--- src/rtl/vga_pkg.sv ---
// Shared VGA timing types: one struct describes a complete video mode.
// Used by the generator and by the receive-side monitor.
package vga_pkg;

    typedef struct packed {
        int unsigned h_visible;
        int unsigned h_front_porch;
        int unsigned h_sync_pulse;
        int unsigned h_back_porch;
        int unsigned v_visible;
        int unsigned v_front_porch;
        int unsigned v_sync_pulse;
        int unsigned v_back_porch;
        bit          h_sync_active_low;
        bit          v_sync_active_low;
        int unsigned pixel_x_bits;
        int unsigned pixel_y_bits;
    } vga_params_t;

    localparam vga_params_t VGA_640X480 = '{
        h_visible:         640,
        h_front_porch:     16,
        h_sync_pulse:      96,
        h_back_porch:      48,
        v_visible:         480,
        v_front_porch:     10,
        v_sync_pulse:      2,
        v_back_porch:      33,
        h_sync_active_low: 1'b1,
        v_sync_active_low: 1'b1,
        pixel_x_bits:      10,
        pixel_y_bits:      10
    };

endpackage

--- src/rtl/vga_sync_monitor_if.sv ---
// Raw VGA video bundle: sync pair plus one-bit RGB.
// The source drives it (master); the monitor samples it (slave).
interface vga_sync_monitor_if;

    logic h_sync;
    logic v_sync;
    logic pix_R;
    logic pix_G;
    logic pix_B;

    modport master (
        output h_sync,
        output v_sync,
        output pix_R,
        output pix_G,
        output pix_B
    );

    modport slave (
        input h_sync,
        input v_sync,
        input pix_R,
        input pix_G,
        input pix_B
    );

endinterface

--- src/rtl/vga_sync_monitor.sv ---
// Receive-side VGA checker: recovers pixel position, measures timing,
// tracks lock against the expected mode and counts lit pixels per frame.
module vga_sync_monitor
    import vga_pkg::*;
#(
    parameter vga_params_t params      = VGA_640X480,
    parameter int unsigned LOCK_FRAMES = 2
) (
    input  logic                           VGA_clk,
    input  logic                           reset_n,
    vga_sync_monitor_if.slave              vid,
    output logic [params.pixel_x_bits-1:0] rx_pixel_x,
    output logic [params.pixel_y_bits-1:0] rx_pixel_y,
    output logic                           rx_video_on,
    output logic                           rx_R,
    output logic                           rx_G,
    output logic                           rx_B,
    output logic                           locked,
    output logic                           h_err,
    output logic                           v_err,
    output logic                           timeout,
    output logic [7:0]                     lock_loss_count,
    output logic [15:0]                    meas_h_total,
    output logic [15:0]                    meas_h_sync_width,
    output logic [15:0]                    meas_v_total,
    output logic [19:0]                    frame_lit_count,
    output logic                           frame_done
);

    localparam int unsigned XW = params.pixel_x_bits;
    localparam int unsigned YW = params.pixel_y_bits;

    localparam int unsigned H_TOTAL = params.h_visible
                                    + params.h_front_porch
                                    + params.h_sync_pulse
                                    + params.h_back_porch;
    localparam int unsigned V_TOTAL = params.v_visible
                                    + params.v_front_porch
                                    + params.v_sync_pulse
                                    + params.v_back_porch;

    localparam logic [15:0] H_LAST   = 16'(H_TOTAL - 1);
    localparam logic [15:0] V_LAST   = 16'(V_TOTAL - 1);
    localparam logic [15:0] H_VIS    = 16'(params.h_visible);
    localparam logic [15:0] V_VIS    = 16'(params.v_visible);
    localparam logic [15:0] HS_START = 16'(params.h_visible
                                         + params.h_front_porch);
    localparam logic [15:0] HS_NEXT  = HS_START + 16'd1;
    localparam logic [15:0] VS_START = 16'(params.v_visible
                                         + params.v_front_porch);
    localparam logic [15:0] HS_WIDTH = 16'(params.h_sync_pulse);
    localparam logic [15:0] TO_COUNT = 16'(2 * H_TOTAL);
    localparam logic [7:0]  GOOD_TOP = 8'(LOCK_FRAMES - 1);
    localparam logic        HS_POL   = params.h_sync_active_low;
    localparam logic        VS_POL   = params.v_sync_active_low;

    typedef enum logic [1:0] {
        SEARCH = 2'd0,
        TRACK  = 2'd1,
        LOCKED = 2'd2
    } state_t;

    logic        hs1_q,        hs1_d;
    logic        vs1_q,        vs1_d;
    logic [2:0]  rgb1_q,       rgb1_d;
    logic        hs_prev_q,    hs_prev_d;
    logic        vs_prev_q,    vs_prev_d;
    logic [1:0]  live_q,       live_d;
    logic [15:0] h_pos_q,      h_pos_d;
    logic [15:0] v_pos_q,      v_pos_d;
    logic [15:0] line_cnt_q,   line_cnt_d;
    logic [15:0] width_cnt_q,  width_cnt_d;
    logic [15:0] hedge_cnt_q,  hedge_cnt_d;
    logic [15:0] m_htot_q,     m_htot_d;
    logic [15:0] m_hsw_q,      m_hsw_d;
    logic [15:0] m_vtot_q,     m_vtot_d;
    logic [19:0] lit_acc_q,    lit_acc_d;
    logic [19:0] frame_lit_q,  frame_lit_d;
    logic        frame_done_q, frame_done_d;
    state_t      state_q,      state_d;
    logic [7:0]  good_q,       good_d;
    logic        err_seen_q,   err_seen_d;
    logic [7:0]  lock_loss_q,  lock_loss_d;

    logic hs_act;
    logic vs_act;
    logic h_edge;
    logic h_fall;
    logic v_edge;
    logic h_err_c;
    logic v_err_c;
    logic timeout_c;
    logic vis;
    logic video_on;
    logic any_err;
    logic h_wrap;

    function automatic logic [15:0] inc16(input logic [15:0] v);
        return (v == 16'hFFFF) ? v : v + 16'd1;
    endfunction

    // Edges only count once both the sample and its delayed copy are real.
    always_comb begin
        hs_act    = hs1_q ^ HS_POL;
        vs_act    = vs1_q ^ VS_POL;
        h_edge    = live_q[1] & hs_act & ~hs_prev_q;
        h_fall    = live_q[1] & ~hs_act & hs_prev_q;
        v_edge    = live_q[1] & vs_act & ~vs_prev_q;
        h_err_c   = (h_edge && (h_pos_q != HS_START))
                  || (h_fall && (width_cnt_q != HS_WIDTH));
        v_err_c   = v_edge && ((v_pos_q != VS_START)
                  || (h_pos_q != 16'd0));
        timeout_c = (line_cnt_q == TO_COUNT);
        any_err   = h_err_c | v_err_c;
        vis       = (h_pos_q < H_VIS) && (v_pos_q < V_VIS);
        video_on  = (state_q == LOCKED) && vis;
        h_wrap    = !h_edge && (h_pos_q >= H_LAST);
    end

    always_comb begin
        hs1_d     = vid.h_sync;
        vs1_d     = vid.v_sync;
        rgb1_d    = {vid.pix_R, vid.pix_G, vid.pix_B};
        hs_prev_d = hs_act;
        vs_prev_d = vs_act;
        live_d    = {live_q[0], 1'b1};

        h_pos_d = h_pos_q + 16'd1;
        if (h_edge) begin
            h_pos_d = HS_NEXT;
        end else if (h_wrap) begin
            h_pos_d = 16'd0;
        end

        v_pos_d = v_pos_q;
        if (v_edge) begin
            v_pos_d = VS_START;
        end else if (h_wrap) begin
            v_pos_d = (v_pos_q >= V_LAST) ? 16'd0 : v_pos_q + 16'd1;
        end

        line_cnt_d = h_edge ? 16'd1 : inc16(line_cnt_q);
        m_htot_d   = h_edge ? line_cnt_q : m_htot_q;

        width_cnt_d = width_cnt_q;
        if (h_edge) begin
            width_cnt_d = 16'd1;
        end else if (hs_act) begin
            width_cnt_d = inc16(width_cnt_q);
        end
        m_hsw_d = h_fall ? width_cnt_q : m_hsw_q;

        hedge_cnt_d = h_edge ? inc16(hedge_cnt_q) : hedge_cnt_q;
        if (v_edge) begin
            hedge_cnt_d = {15'd0, h_edge};
        end
        m_vtot_d = v_edge ? hedge_cnt_q : m_vtot_q;

        lit_acc_d = lit_acc_q;
        if (v_edge) begin
            lit_acc_d = 20'd0;
        end else if (video_on && (|rgb1_q)
                     && (lit_acc_q != 20'hFFFFF)) begin
            lit_acc_d = lit_acc_q + 20'd1;
        end
        frame_lit_d  = v_edge ? lit_acc_q : frame_lit_q;
        frame_done_d = v_edge;
    end

    // Errors outrank a good-frame increment landing in the same cycle.
    always_comb begin
        state_d     = state_q;
        good_d      = good_q;
        err_seen_d  = err_seen_q;
        lock_loss_d = lock_loss_q;

        if (timeout_c) begin
            state_d    = SEARCH;
            good_d     = 8'd0;
            err_seen_d = 1'b0;
            if (state_q == LOCKED && lock_loss_q != 8'hFF) begin
                lock_loss_d = lock_loss_q + 8'd1;
            end
        end else begin
            unique case (state_q)
                SEARCH: begin
                    if (v_edge) begin
                        state_d    = TRACK;
                        good_d     = 8'd0;
                        err_seen_d = 1'b0;
                    end
                end
                TRACK: begin
                    if (any_err) begin
                        good_d     = 8'd0;
                        err_seen_d = !v_edge;
                    end else if (v_edge) begin
                        err_seen_d = 1'b0;
                        if (!err_seen_q) begin
                            if (good_q >= GOOD_TOP) begin
                                state_d = LOCKED;
                            end else begin
                                good_d = good_q + 8'd1;
                            end
                        end
                    end
                end
                LOCKED: begin
                    if (any_err) begin
                        state_d    = SEARCH;
                        good_d     = 8'd0;
                        err_seen_d = 1'b0;
                        if (lock_loss_q != 8'hFF) begin
                            lock_loss_d = lock_loss_q + 8'd1;
                        end
                    end
                end
                default: begin
                    state_d = SEARCH;
                end
            endcase
        end
    end

    always_ff @(posedge VGA_clk or negedge reset_n) begin
        if (!reset_n) begin
            hs1_q        <= 1'b0;
            vs1_q        <= 1'b0;
            rgb1_q       <= 3'd0;
            hs_prev_q    <= 1'b0;
            vs_prev_q    <= 1'b0;
            live_q       <= 2'd0;
            h_pos_q      <= 16'd0;
            v_pos_q      <= 16'd0;
            line_cnt_q   <= 16'd0;
            width_cnt_q  <= 16'd0;
            hedge_cnt_q  <= 16'd0;
            m_htot_q     <= 16'd0;
            m_hsw_q      <= 16'd0;
            m_vtot_q     <= 16'd0;
            lit_acc_q    <= 20'd0;
            frame_lit_q  <= 20'd0;
            frame_done_q <= 1'b0;
            state_q      <= SEARCH;
            good_q       <= 8'd0;
            err_seen_q   <= 1'b0;
            lock_loss_q  <= 8'd0;
        end else begin
            hs1_q        <= hs1_d;
            vs1_q        <= vs1_d;
            rgb1_q       <= rgb1_d;
            hs_prev_q    <= hs_prev_d;
            vs_prev_q    <= vs_prev_d;
            live_q       <= live_d;
            h_pos_q      <= h_pos_d;
            v_pos_q      <= v_pos_d;
            line_cnt_q   <= line_cnt_d;
            width_cnt_q  <= width_cnt_d;
            hedge_cnt_q  <= hedge_cnt_d;
            m_htot_q     <= m_htot_d;
            m_hsw_q      <= m_hsw_d;
            m_vtot_q     <= m_vtot_d;
            lit_acc_q    <= lit_acc_d;
            frame_lit_q  <= frame_lit_d;
            frame_done_q <= frame_done_d;
            state_q      <= state_d;
            good_q       <= good_d;
            err_seen_q   <= err_seen_d;
            lock_loss_q  <= lock_loss_d;
        end
    end

    assign rx_pixel_x        = vis ? h_pos_q[XW-1:0] : '0;
    assign rx_pixel_y        = vis ? v_pos_q[YW-1:0] : '0;
    assign rx_video_on       = video_on;
    assign rx_R              = rgb1_q[2] & video_on;
    assign rx_G              = rgb1_q[1] & video_on;
    assign rx_B              = rgb1_q[0] & video_on;
    assign locked            = (state_q == LOCKED);
    assign h_err             = h_err_c;
    assign v_err             = v_err_c;
    assign timeout           = timeout_c;
    assign lock_loss_count   = lock_loss_q;
    assign meas_h_total      = m_htot_q;
    assign meas_h_sync_width = m_hsw_q;
    assign meas_v_total      = m_vtot_q;
    assign frame_lit_count   = frame_lit_q;
    assign frame_done        = frame_done_q;

endmodule

--- src/flat_wrapper.sv ---
// flat-port wrapper written by rule: the top's interface ports become plain ports
module vga_sync_monitor_flat import vga_pkg::*;
#(
    parameter vga_params_t params      = VGA_640X480,
    parameter int unsigned LOCK_FRAMES = 2
)
  (VGA_clk, reset_n, rx_pixel_x, rx_pixel_y, rx_video_on, rx_R, rx_G, rx_B, locked, h_err, v_err, timeout, lock_loss_count, meas_h_total, meas_h_sync_width, meas_v_total, frame_lit_count, frame_done, vid_h_sync, vid_v_sync, vid_pix_R, vid_pix_G, vid_pix_B);
  vga_sync_monitor_if vid_i ();
  input  logic VGA_clk;
  input  logic reset_n;
  output logic [params.pixel_x_bits-1:0] rx_pixel_x;
  output logic [params.pixel_y_bits-1:0] rx_pixel_y;
  output logic rx_video_on;
  output logic rx_R;
  output logic rx_G;
  output logic rx_B;
  output logic locked;
  output logic h_err;
  output logic v_err;
  output logic timeout;
  output logic [7:0] lock_loss_count;
  output logic [15:0] meas_h_total;
  output logic [15:0] meas_h_sync_width;
  output logic [15:0] meas_v_total;
  output logic [19:0] frame_lit_count;
  output logic frame_done;
  input wire logic [$bits(vid_i.h_sync)-1:0] vid_h_sync;
  input wire logic [$bits(vid_i.v_sync)-1:0] vid_v_sync;
  input wire logic [$bits(vid_i.pix_R)-1:0] vid_pix_R;
  input wire logic [$bits(vid_i.pix_G)-1:0] vid_pix_G;
  input wire logic [$bits(vid_i.pix_B)-1:0] vid_pix_B;
  assign vid_i.h_sync = vid_h_sync;
  assign vid_i.v_sync = vid_v_sync;
  assign vid_i.pix_R = vid_pix_R;
  assign vid_i.pix_G = vid_pix_G;
  assign vid_i.pix_B = vid_pix_B;
  vga_sync_monitor #(.params(params), .LOCK_FRAMES(LOCK_FRAMES)) u_core (.VGA_clk(VGA_clk), .reset_n(reset_n), .vid(vid_i), .rx_pixel_x(rx_pixel_x), .rx_pixel_y(rx_pixel_y), .rx_video_on(rx_video_on), .rx_R(rx_R), .rx_G(rx_G), .rx_B(rx_B), .locked(locked), .h_err(h_err), .v_err(v_err), .timeout(timeout), .lock_loss_count(lock_loss_count), .meas_h_total(meas_h_total), .meas_h_sync_width(meas_h_sync_width), .meas_v_total(meas_v_total), .frame_lit_count(frame_lit_count), .frame_done(frame_done));
endmodule
--- config.mk ---
export PLATFORM = asap7
export DESIGN_NAME = vga_sync_monitor_flat
export DESIGN_NICKNAME = d
export VERILOG_FILES = /design/src/rtl/vga_pkg.sv /design/src/rtl/vga_sync_monitor_if.sv /design/src/rtl/vga_sync_monitor.sv /design/src/flat_wrapper.sv
export SDC_FILE = /design/constraint.sdc
export NUM_CORES = 1
export LEC_CHECK = 0
export BUFFER_PORTS_ARGS = -buffer_cell BUFx2_ASAP7_75t_R
export CORE_ASPECT_RATIO = 0.75
export CORE_MARGIN = 1.5
export CORE_UTILIZATION = 30
export CORNER = BC
export DETAILED_ROUTE_END_ITERATION = 6
export PLACE_DENSITY = 0.45
export SYNTH_ARGS = -nofsm -noshare
export SYNTH_HDL_FRONTEND = slang
export SYNTH_SLANG_ARGS = --single-unit
--- constraint.sdc ---
# times in ps, capacitances in fF
create_clock -name VGA_clk -period 380 [get_ports VGA_clk]
set_input_delay 38 -clock VGA_clk [delete_from_list [all_inputs] [get_ports VGA_clk]]
set_output_delay 38 -clock VGA_clk [all_outputs]
set_load 5 [all_outputs]
== Word level (Yosys, flattened, before mapping) ==
Cells that the tools add are included.
Word-level totals
  latch bits: 0
  output and inout bits: 105
  flip-flop bits (word level): 197
  bits in writable memories: 0
  bits of input ports: 7
  memory bits (read-only): 0
  memories kept: 0
Operators by class
  reductions and logical operators: 29
  shifts and indexed selects: 0
  multipliers: 0
  add/subtract/negate cells: 8
  mux-type cells: 43
  magnitude comparators: 5
  div/mod/pow operators: 0
  bitwise gates (word level): 14
  eq/ne operators: 25
Operators with widths (number)
  16-bit 2-to-1 mux: 13
  8-bit 2-to-1 mux: 12
  16-bit by 1-bit adder with 16-bit output, second input constant: 5
  16-bit == test, second input constant: 3
  20-bit 2-to-1 mux: 2
  16-bit by 10-bit greater-or-equal comparator with 1-bit output, second input constant: 2
  8-bit one-hot mux with 3 select lines: 1
  20-bit by 1-bit adder with 20-bit output, second input constant: 1
  10-bit 2-to-1 mux: 2
  20-bit inequality test, second input constant: 1
  8-bit by 1-bit adder with 8-bit output, second input constant: 2
  16-bit by 11-bit == test with 1-bit output, second input constant: 1
  16-bit by 10-bit < comparator with 1-bit output, second input constant: 1
  16-bit by 9-bit < comparator with 1-bit output, second input constant: 1
  16-bit by 10-bit inequality test with 1-bit output, second input constant: 1
  16-bit by 7-bit inequality test with 1-bit output, second input constant: 1
  16-bit by 9-bit inequality test with 1-bit output, second input constant: 1
  16-bit nonzero test: 1
  2-bit 2-to-1 mux: 7
  6-bit AND reduction: 2
  2-bit nonzero test: 6
  1-bit AND: 9
  1-bit logical AND: 9
  3-bit by 2-bit inequality test with 1-bit output, second input constant: 3
  23 further kinds: 37

== Depth between registers and ports, before layout ==
Gate-level depths: netlist of run 1.
  depth in word-level cells: 9
  depth in mapped cells: 9

== Worst setup path after synthesis of run 1 ==
No wires, ideal clock.
  path kind: register to register
  start point: register u_core.lit_acc_q[0]
  end point: register u_core.lit_acc_q[7]
  path buffers: 1
  data arrival time: 263.5 ps
  setup slack: 102.0 ps
  clock period less this slack: 278.0 ps
  stages on the path, launching flop included: 9
  cell sequence: DFFASRHQNx1 OR3x2 OR4x2 OR5x1 OAI21x1 BUFx6f OR4x2 XOR2x2 AND2x4
Between the ends
  word-level cells in the longest chain between the ends: 3
RTL lines
  start: declaration: line vga_sync_monitor.sv:77  | logic [19:0] lit_acc_q, lit_acc_d;
  start signal: assignment: line vga_sync_monitor.sv:263  | lit_acc_q <= lit_acc_d;
  20-bit by 1-bit adder with 20-bit output / 20-bit inequality test (equally long branches): line vga_sync_monitor.sv:164, vga_sync_monitor.sv:163
  20-bit 2-to-1 mux / 1-bit logical AND (equally long branches): line vga_sync_monitor.sv:162, vga_sync_monitor.sv:163
  20-bit 2-to-1 mux / 2-bit nonzero test (equally long branches)
Parallel ways exist; a longest one is shown, timed or not. The select of a mux whose other input is x is not followed.
A chain may end at the register's enable or synchronous reset.

== Final worst setup path of run 1 ==
  start point: register u_core.v_pos_q[6]
  end point: output rx_pixel_x[6]
Between the ends
  word-level cells in the longest chain between the ends: 3
RTL lines
  start: declaration: line vga_sync_monitor.sv:70  | logic [15:0] v_pos_q, v_pos_d;
  start signal: assignment: line vga_sync_monitor.sv:256  | v_pos_q <= v_pos_d;
  16-bit by 9-bit < comparator with 1-bit output: line vga_sync_monitor.sv:115  | vis = (h_pos_q < H_VIS) && (v_pos_q < V_VIS);
  1-bit logical AND: line vga_sync_monitor.sv:115
  10-bit 2-to-1 mux: line vga_sync_monitor.sv:273  | assign rx_pixel_x = vis ? h_pos_q[XW-1:0] : '0;
  end: declaration: line flat_wrapper.sv:11  | output logic [params.pixel_x_bits-1:0] rx_pixel_x;
Every way passes these cells.

==> results of run 1 <==
[power by group]
| group | leakage, nW | total [mW] | switching, mW | internal (mW) |
|---|---|---|---|---|
| combinational | 51.2 | 0.484 | 0.268 | 0.216 |
| clock | 7.24 | 0.840 | 0.318 | 0.521 |
| sequential | 20.4 | 0.745 | 0.0862 | 0.658 |
[final cells by class]
cell class	instances	area (um^2)
clock buffers	24	6.780
clock inverters	8	0.6415
fillers	2188	281.3
repair buffers	136	10.26
inverters	124	5.438
tie cells	187	8.179
flip-flops and latches	185	70.13
multi-input cells	551	55.84
well taps	134	3.907
[stage by stage]
stage / utilization (%) / hold WS, ps / setup slack, ps / instance area (um^2) / total power [mW]
6_report: 36.42 / 3.323 / 60.13 / 161.2 / 2.068
4_1_cts: 36.42 / 4.807 / 54.65 / 161.2 / 2.089
5_1_grt: 36.42 / 4.277 / 45.79 / 161.2 / 2.139
3_5_place_dp: 34.48 / 31.29 / 67.50 / 152.6 / 1.240
2_1_floorplan: - / 21.10 / 102.0 / 143.0 / 1.128
3_3_place_gp: 34.48 / 30.89 / 70.67 / 152.6 / 1.240
[worst max-delay path: stages (launching register included)]
cell and delay, ps:
DFFASRHQNx1 63, OR4x1 35, NAND3x1 42, BUFx3 37
NOR2x1 14, BUFx2 22
[cells by family after synthesis]
group,after synthesis,share of synthesized area [%]
DFF,185,51.97
and+or+nand+nor,348,24.05
other,2,0.06482
buffers and inverters,170,6.590
xor gates and xnor gates,31,3.717
AOI/OAI and AO/OA,172,13.61
[layer usage]
metal  part of all wire (%)  GRT usage, %
M7                        0             0
M6                        0             0
M5                      2.4         1.180
M4                      6.6         2.529
M3                       45         10.79
M2                       46         14.41
[path summary, 6_finish.rpt]
check	start	endpoint	depth (start not counted)
max reg2reg	u_core.lit_acc_q[0]$_DFFE_PN0P_	u_core.lit_acc_q[11]$_DFFE_PN0P_	7
min	reset_n	u_core.hedge_cnt_q[8]$_DFFE_PN0P_	2
max	u_core.v_pos_q[6]$_DFFE_PN0P_	rx_pixel_x[6]	5
min reg2reg	u_core.live_q[0]$_DFF_PN0_	u_core.live_q[1]$_DFF_PN0_	1
max in group asynchronous	reset_n	u_core.meas_h_total[3]$_DFFE_PN0P_	3
min in group VGA_clk	vid_h_sync	u_core.hs1_q$_DFF_PN0_	4
[placed cells by master, fill, tap and decap left out, types with 18 or more instances in the layout]
master,count
XOR2x2,21
DFFASRHQNx1,185
AND2x2,33
OR2x2,18
AND3x1,47
OR3x1,29
INVx1,123
OA21x2,79
NOR2x1,55
NAND2x1,89
TIEHIx1,186
BUFx2,126
OAI21x1,26
AO21x1,37
[sequential cells by signal, summed over array words and instances, names as in the netlist]
| register | flops |
|---|---|
| u_core.frame_lit_count | 20 |
| u_core.lit_acc_q | 20 |
| u_core.hedge_cnt_q | 16 |
| u_core.line_cnt_q | 16 |
| u_core.meas_h_sync_width | 16 |
| u_core.meas_h_total | 16 |
| u_core.meas_v_total | 16 |
| u_core.width_cnt_q | 16 |
| u_core.h_pos_q | 10 |
| u_core.v_pos_q | 10 |
| u_core.good_q | 8 |
| u_core.lock_loss_count | 8 |
| u_core.rgb1_q | 3 |
| u_core.live_q | 2 |
| u_core.state_q | 2 |
| u_core.err_seen_q | 1 |
| u_core.frame_done | 1 |
| u_core.hs1_q | 1 |
| u_core.hs_prev_q | 1 |
| u_core.vs1_q | 1 |
| u_core.vs_prev_q | 1 |
[what timing repair did]
| item | in CTS | in global routing |
|---|---|---|
| endpoints found under the setup margin | 0 | 0 |
| endpoints found under the hold margin | 30 | 0 |
| setup buffers | 0 | 0 |
| hold buffers | 16 | 0 |
==> results.py, run 1 <==
metrics = {
    "floorplanning": {
        "die-area_um2": 587.4,
        "fp.dieW_um": 27.49,
        "core_region_area_um2": 442.5,
        "die_h_um": 21.37,
        "rows": 67,
        "io-pin-count": 112,
        "start_util_pct": 30.50,
    },
    "yosys": {
        "ys_ff_latch": 185,
        "synth_common_cells": "DFFASRHQNx1, INVx1, NAND2x1",
        "ys_warn_count": 1,
        "synth_area_um2": 135.0,
        "netlist_instances": 908,
        "synth_area_leaders": "DFFASRHQNx1, OA21x2, NAND2x1",
        "synth-main-ff-cell": "DFFASRHQNx1",
        "ys_async_sr_fraction_pct": 100.0,
        "yosys.area.top_type_share_pct": 51.97,
        "post-synth-top-area-cell": "DFFASRHQNx1",
        "avgSynthCellArea_um2": 0.1486,
        "yosysUniqueCellTypes": 40,
        "synth_most_common_cell": "DFFASRHQNx1",
        "seq_area_frac_synth_pct": 51.97,
    },
    "global_routing": {
        "grt_pass1_wl_mm": 4.438,
        "first_global_vias": 8222,
        "grt_overflow": 0,
        "grt_use_total_pct": 5.884,
        "grt_max_degree": 63,
    },
    "min_path": {
        "hold_path.class": "in2async",
    },
    "final_layout": {
        "instances_no_fill": 1349,
        "final_nets": 1209,
        "antenna_cells": 0,
        "drive_gt1_share_pct": 29.47,
        "area.growth.synth_to_final_pct": 19.44,
    },
    "timing": {
        "fmax_mhz": 3126,
        "hold_viol": 0,
        "finClkSkew_ps": 5.430,
        "tightest_slew_ps": 129.5,
        "drv_slew": 0,
        "fin_crit_sh_pct": 84.18,
        "relSlewSlack_pct": 59.53,
        "setup_viol": 0,
        "fin_crit_ps": 319.9,
        "tns_ps": 0,
        "rsz0062_at_grt": "false",
    },
    "placed_design": {
        "dp_hpwl_mm": 1.963,
        "portBuffers": 110,
        "gp_congestion": 0.5529,
        "dpl.cell_count": 1301,
    },
    "route": {
        "firstDrtPassIters": 4,
        "wl_per_cell_um": 2.113,
        "drt_iter0_drc": 215,
        "detail-route-antenna-nets": 0,
        "vias": 9016,
        "m4_length_um": 187,
        "m3_length_mm": 1.281,
        "drc": 0,
        "wirelength_mm": 2.851,
        "m2_length_mm": 1.315,
        "avgViaCountPerCell": 6.683,
    },
    "worst_setup_path": {
        "cp.required_ps": 342,
        "critPathKind": "reg2out",
        "startpoint_type": "register",
        "crit_path_max_fanout": 13,
        "cp.arrival_ps": 282,
        "r2r_slack_ps": 65,
        "worstSetupEndpointType": "output port",
    },
    "pwr": {
        "p_leak_nw": 78.81,
        "irDropWorstVdd_v": 0.003917,
        "power_density_nw_per_um2": 12830,
    },
    "clock_tree": {
        "cts_buffers": 17,
        "htree_levels": 4,
        "cts_tree": "built",
        "worstSkewPairLatency_ps": 62,
        "cts_buffer_depth": 2,
        "cts_sinks": 185,
        "cts_root_buffer": "BUFx8",
        "ctsResizeCount": 0,
        "clkTransAtPathRegs_ps": 11,
    },
    "run": {
        "drv_cap": 0,
    },
    "status": {
        "status": "finished clean",
    },
}
Note: power is estimated with default switching activity, not from simulation.
==> run 2: changes to the inputs <==
==> constraint.sdc (replaced) <==
# times in ps, capacitances in fF
create_clock -name VGA_clk -period 315 [get_ports VGA_clk]
set_input_delay 31.5 -clock VGA_clk [delete_from_list [all_inputs] [get_ports VGA_clk]]
set_output_delay 31.5 -clock VGA_clk [all_outputs]
set_load 5 [all_outputs]
==> results.py, run 2 (synthesis results as in run 1) <==
metrics = {
    "status": {
        "status": "finished clean",
    },
    "timing": {
        "fmax_mhz": 3329,
        "hold_viol": 0,
        "relSlewSlack_pct": 54.88,
        "tightest_slew_ps": 144.4,
        "tns_ps": 0,
        "fin_crit_sh_pct": 95.36,
        "drv_slew": 0,
        "fin_crit_ps": 300.4,
        "rsz0062_at_grt": "false",
        "finClkSkew_ps": 5.575,
        "setup_viol": 0,
        "worst_slack_ps": 14.62,
    },
    "worst_setup_path": {
        "crit_path_max_fanout": 21,
        "startpoint_type": "register",
        "cpPeakStageDelay_ps": 57,
        "crit_chain": "OR4x1 > NAND3x1 > BUFx3 > OR3x1 > NOR2x1 > BUFx2",
        "slowest_stage": "DFFASRHQNx1",
        "worstSetupEndpointType": "output port",
        "cp.required_ps": 284,
        "worst_r2r_endpoint": "u_core.lit_acc_q[11]$_DFFE_PN0P_",
        "r2r_slack_ps": 25,
        "cp.arrival_ps": 269,
        "critPathKind": "reg2out",
        "reg2reg_from": "u_core.lit_acc_q[1]$_DFFE_PN0P_",
        "reg2reg_depth": 8,
    },
    "pwr": {
        "finalPower_mw": 2.452,
        "irDropWorstVdd_v": 0.005431,
        "p_leak_nw": 80.13,
        "power_density_nw_per_um2": 15110,
    },
    "final_layout": {
        "final_util_pct": 36.67,
        "area.growth.synth_to_final_pct": 20.26,
        "final_cell_mix": "TIEHIx1, DFFASRHQNx1, BUFx2",
        "final_nets": 1229,
        "final_common_cell": "TIEHIx1",
        "drive_gt1_share_pct": 30.61,
        "antenna_cells": 0,
        "design_area_um2": 162.3,
    },
    "floorplanning": {
        "die-area_um2": 587.4,
        "core_region_area_um2": 442.5,
        "io-pin-count": 112,
        "fp.dieW_um": 27.49,
        "rows": 67,
        "die_h_um": 21.37,
        "start_util_pct": 30.50,
    },
    "route": {
        "vias": 9079,
        "m3_length_mm": 1.274,
        "wirelength_mm": 2.837,
        "detail-route-antenna-nets": 0,
        "m4_length_um": 189,
        "avgViaCountPerCell": 6.632,
        "m2_length_mm": 1.302,
        "drt_iter0_drc": 184,
        "drc": 0,
        "firstDrtPassIters": 5,
        "wl_per_cell_um": 2.072,
    },
    "placed_design": {
        "pre_cts_ws_ps": 31.14,
        "dp_hpwl_mm": 1.987,
        "post_dp_cell_area_um2": 153.8,
        "portBuffers": 110,
        "gp_congestion": 0.5445,
    },
    "clock_tree": {
        "ctsResizeCount": 0,
        "cts_buffer_depth": 2,
        "cts_root_buffer": "BUFx8",
        "clkTransAtPathRegs_ps": 13,
        "worstSkewPairLatency_ps": 63,
        "cts_sinks": 185,
        "htree_levels": 4,
        "cts_tree": "built",
        "cts_buffers": 17,
    },
    "min_path": {
        "hold_path.class": "in2reg",
        "min_path_cells": 4,
        "min-delay-start": "vid_pix_G",
        "hold_end": "u_core.rgb1_q[1]$_DFF_PN0_",
    },
    "global_routing": {
        "grt_pass1_wl_mm": 4.463,
        "grt_max_degree": 72,
        "grt_overflow": 0,
        "first_global_vias": 8206,
        "grt_use_total_pct": 5.911,
    },
    "run": {
        "drv_cap": 0,
    },
}
[run 2: worst max-delay path by stage]
stage / startpoint / end / slack (ps) / depth (start not counted)
final: u_core.v_pos_q[7]$_DFFE_PN0P_ / rx_R / 15 / 6
after global routing: u_core.v_pos_q[7]$_DFFE_PN0P_ / rx_G / 4 / 6
after CTS: u_core.v_pos_q[7]$_DFFE_PN0P_ / rx_R / 6 / 6
after detailed placement: u_core.width_cnt_q[2]$_DFFE_PN0P_ / u_core.width_cnt_q[11]$_DFFE_PN0P_ / 31 / 7
after global placement: u_core.width_cnt_q[1]$_DFFE_PN0P_ / u_core.width_cnt_q[11]$_DFFE_PN0P_ / 31 / 7
after floorplan: u_core.lit_acc_q[0]$_DFFE_PN0P_ / u_core.lit_acc_q[7]$_DFFE_PN0P_ / 37 / 8
[run 2: area by class of cell]
| type | instances | area, um^2 |
|---|---|---|
| Clock inverter | 12 | 1.094 |
| Fill cell | 2226 | 280.2 |
| Timing Repair Buffer | 156 | 11.91 |
| Sequential cell | 185 | 70.13 |
| Inverter | 124 | 5.438 |
| Multi-Input combinational cell | 551 | 55.84 |
| Tap cell | 134 | 3.907 |
| Clock buffer | 20 | 5.788 |
| Tie cell | 187 | 8.179 |
[run 2: routing by layer]
metal	GRT usage [%]	up-vias	part of all wire, %
M7	0	-	0
M6	0	0	0
M5	1.255	0	2.5
M4	2.425	79	6.7
M3	10.63	336	45
M2	14.78	5221	46
M1	-	3443	-
[run 2: worst max-delay path: cells and delay by family (launching register included)]
family	cells	cell delay (ps)
simple gates	4	90
flops	1	57
buf+inv	2	57
[run 2: repair_timing]
| item | 4_1_cts | 5_1_grt |
|---|---|---|
| endpoints found under the hold margin | 52 | 0 |
| hold buffers | 19 | 0 |
| setup buffers | 1 | 2 |
| endpoints found under the setup margin | 4 | 2 |
| pin swaps | 0 | 0 |
[run 2: power by group]
part	switching, mW	leakage (nW)	internal (mW)
Clock	0.396	6.63	0.549
Combinational	0.347	53.1	0.278
Sequential	0.0862	20.4	0.796
[run 2: through the flow]
step	hold WS, ps	std cells
3_5_place_dp	31.56	1315
4_1_cts	0.1108	1367
3_3_place_gp	31.29	1315
6_report	2.878	1369
2_1_floorplan	14.60	1093
5_1_grt	0.03771	1369
==> run 3: changes to the inputs <==
--- a/config.mk
+++ b/config.mk
@@ -6,12 +6,13 @@
 export NUM_CORES = 1
 export LEC_CHECK = 0
 export BUFFER_PORTS_ARGS = -buffer_cell BUFx2_ASAP7_75t_R
+export CAP_MARGIN = 20
 export CORE_ASPECT_RATIO = 0.75
 export CORE_MARGIN = 1.5
-export CORE_UTILIZATION = 30
+export CORE_UTILIZATION = 55
 export CORNER = BC
 export DETAILED_ROUTE_END_ITERATION = 6
-export PLACE_DENSITY = 0.45
+export PLACE_DENSITY = 0.74
 export SYNTH_ARGS = -nofsm -noshare
 export SYNTH_HDL_FRONTEND = slang
 export SYNTH_SLANG_ARGS = --single-unit
==> results.py, run 3 (synthesis results as in run 1) <==
metrics = {
    "pwr": {
        "intPower_mw": 1.411,
        "power_frac_comb_pct": 26.9,
        "p_sw_share_pct": 35.45,
        "irDropWorstVdd_v": 0.004607,
        "p_sw_uw": 774.9,
        "power_frac_seq_pct": 40.9,
        "p_clk_share_pct": 32.3,
        "p_leak_nw": 78.35,
        "power_density_nw_per_um2": 13690,
    },
    "final_layout": {
        "instances_no_fill": 1331,
        "n_fill_cell": 1288,
        "final_cell_mix": "TIEHIx1, DFFASRHQNx1, BUFx2",
        "final_nets": 1227,
        "drive_gt1_share_pct": 30.49,
        "area.growth.synth_to_final_pct": 18.35,
        "antenna_cells": 0,
        "final_common_cell": "TIEHIx1",
    },
    "clock_tree": {
        "worstSkewPairLatency_ps": 64,
        "cts_tree": "built",
        "cts_sinks": 185,
        "cts_root_buffer": "BUFx4",
        "cts_buffers": 17,
        "cts_buffer_depth": 2,
        "htree_levels": 4,
        "clkTransAtPathRegs_ps": 14,
        "ctsResizeCount": 0,
    },
    "timing": {
        "hold_viol": 0,
        "rsz0062_at_grt": "false",
        "fin_crit_sh_pct": 97.78,
        "drv_slew": 0,
        "timing.hold.ws_ps": 3.613,
        "setup_viol": 0,
        "fmax_mhz": 3247,
        "tightest_slew_ps": 114.7,
        "finClkSkew_ps": 4.479,
        "fin_crit_ps": 308.0,
        "relSlewSlack_pct": 64.15,
        "tns_ps": 0,
    },
    "global_routing": {
        "grt_pass1_wl_mm": 4.045,
        "grt_overflow": 0,
        "grt_use_total_pct": 8.735,
        "first_global_vias": 8058,
        "grt_max_degree": 58,
    },
    "route": {
        "wl_per_cell_um": 1.893,
        "m4_length_um": 242,
        "avgViaCountPerCell": 6.899,
        "wirelength_mm": 2.520,
        "vias": 9182,
        "firstDrtPassIters": 4,
        "detail-route-antenna-nets": 0,
        "drt_iter0_drc": 192,
        "m3_length_mm": 1.192,
        "m2_length_mm": 1.039,
        "drc": 0,
    },
    "worst_setup_path": {
        "worstSetupEndpointType": "output port",
        "cp.required_ps": 284,
        "startpoint_type": "register",
        "crit_path_max_fanout": 21,
        "cp.arrival_ps": 277,
        "critPathKind": "reg2out",
    },
    "placed_design": {
        "dpl.cell_count": 1277,
        "gp_congestion": 0.5714,
        "portBuffers": 110,
        "dp_hpwl_mm": 1.843,
    },
    "floorplanning": {
        "fp.dieW_um": 21.09,
        "core_region_area_um2": 238.6,
        "rows": 49,
        "die_h_um": 16.57,
        "die-area_um2": 349.3,
        "start_util_pct": 56.56,
        "io-pin-count": 112,
    },
    "status": {
        "status": "finished clean",
    },
    "min_path": {
        "hold_path.class": "in2reg",
    },
    "run": {
        "drv_cap": 0,
    },
}
-- run 3: cell count changes in the layout (fill, tap and decap cells not counted), sizes merged --
cell | previous run | this run
CKINVDC | 0 | 2
BUF | 176 | 175
INV | 136 | 133
-- run 3: stage by stage --
stage               power (mW)  util [%]  cell area [um^2]  worst slack [ps]
floorplan                1.361         -             143.0             36.97
global placement         1.486     64.02             152.8             32.02
detailed placement       1.492     64.02             152.8             27.94
CTS                      2.196     66.78             159.4            0.6013
global route             2.252     66.93             159.7            0.3347
finish                   2.186     66.93             159.7             6.987
-- run 3: path summary, 6_finish.rpt --
kind                                                   start                           endpoint  slack [ps]  depth (start not counted)
min in group asynchronous                            reset_n   u_core.line_cnt_q[0]$_DFFE_PN0P_           8                          3
min reg2reg                       u_core.live_q[0]$_DFF_PN0_         u_core.live_q[1]$_DFF_PN0_          29                          1
max                            u_core.v_pos_q[7]$_DFFE_PN0P_                               rx_B           7                          6
max in group asynchronous                            reset_n   u_core.lit_acc_q[16]$_DFFE_PN0P_         215                          4
min                                                vid_pix_R         u_core.rgb1_q[2]$_DFF_PN0_           4                          4
max reg2reg                u_core.width_cnt_q[1]$_DFFE_PN0P_  u_core.width_cnt_q[2]$_DFFE_PN0P_          17                          7
-- run 3: critical path, stage by stage, from the launching register on --
cell         delay (ps)
DFFASRHQNx1          59
OR4x1                34
NAND3x1              16
BUFx3                37
OR3x1                30
NOR2x1               11
BUFx2                21
-- run 3: what timing repair did --
action                                  CTS  global route
setup buffers                             0             4
hold buffers                             18             0
endpoints found under the hold margin    61             0
endpoints found under the setup margin    0             4
-- run 3: area by class of cell --
cell class | instances | area, um^2 | share of cell area, %
clock inverters | 11 | 1.458 | 0.9129
tie cells | 187 | 8.179 | 5.121
well taps | 98 | 2.858 | 1.789
inverters | 124 | 5.438 | 3.405
clock buffers | 21 | 3.820 | 2.392
repair buffers | 154 | 11.98 | 7.504
flip-flops and latches | 185 | 70.13 | 43.91
multi-input cells | 551 | 55.84 | 34.96
-- run 3: power by group through the flow --
stage / Clock [mW] / Sequential, mW / Combinational, mW
2_1_floorplan: 0 / 0.892 / 0.469
3_3_place_gp: 0 / 0.905 / 0.581
3_5_place_dp: 0 / 0.908 / 0.584
4_1_cts: 0.712 / 0.893 / 0.591
5_1_grt: 0.736 / 0.901 / 0.615
6_report: 0.705 / 0.893 / 0.587
-- run 3: per-layer routing --
metal  global-route usage (%)  part of all wire, %  vias up
M2                      22.98                   41     5140
M3                      16.11                   47      523
M7                          0                    0        -
M6                          0                    0        0
M5                      1.521                  1.8        0
M1                          -                    -     3441
M4                      2.535                  9.6       78
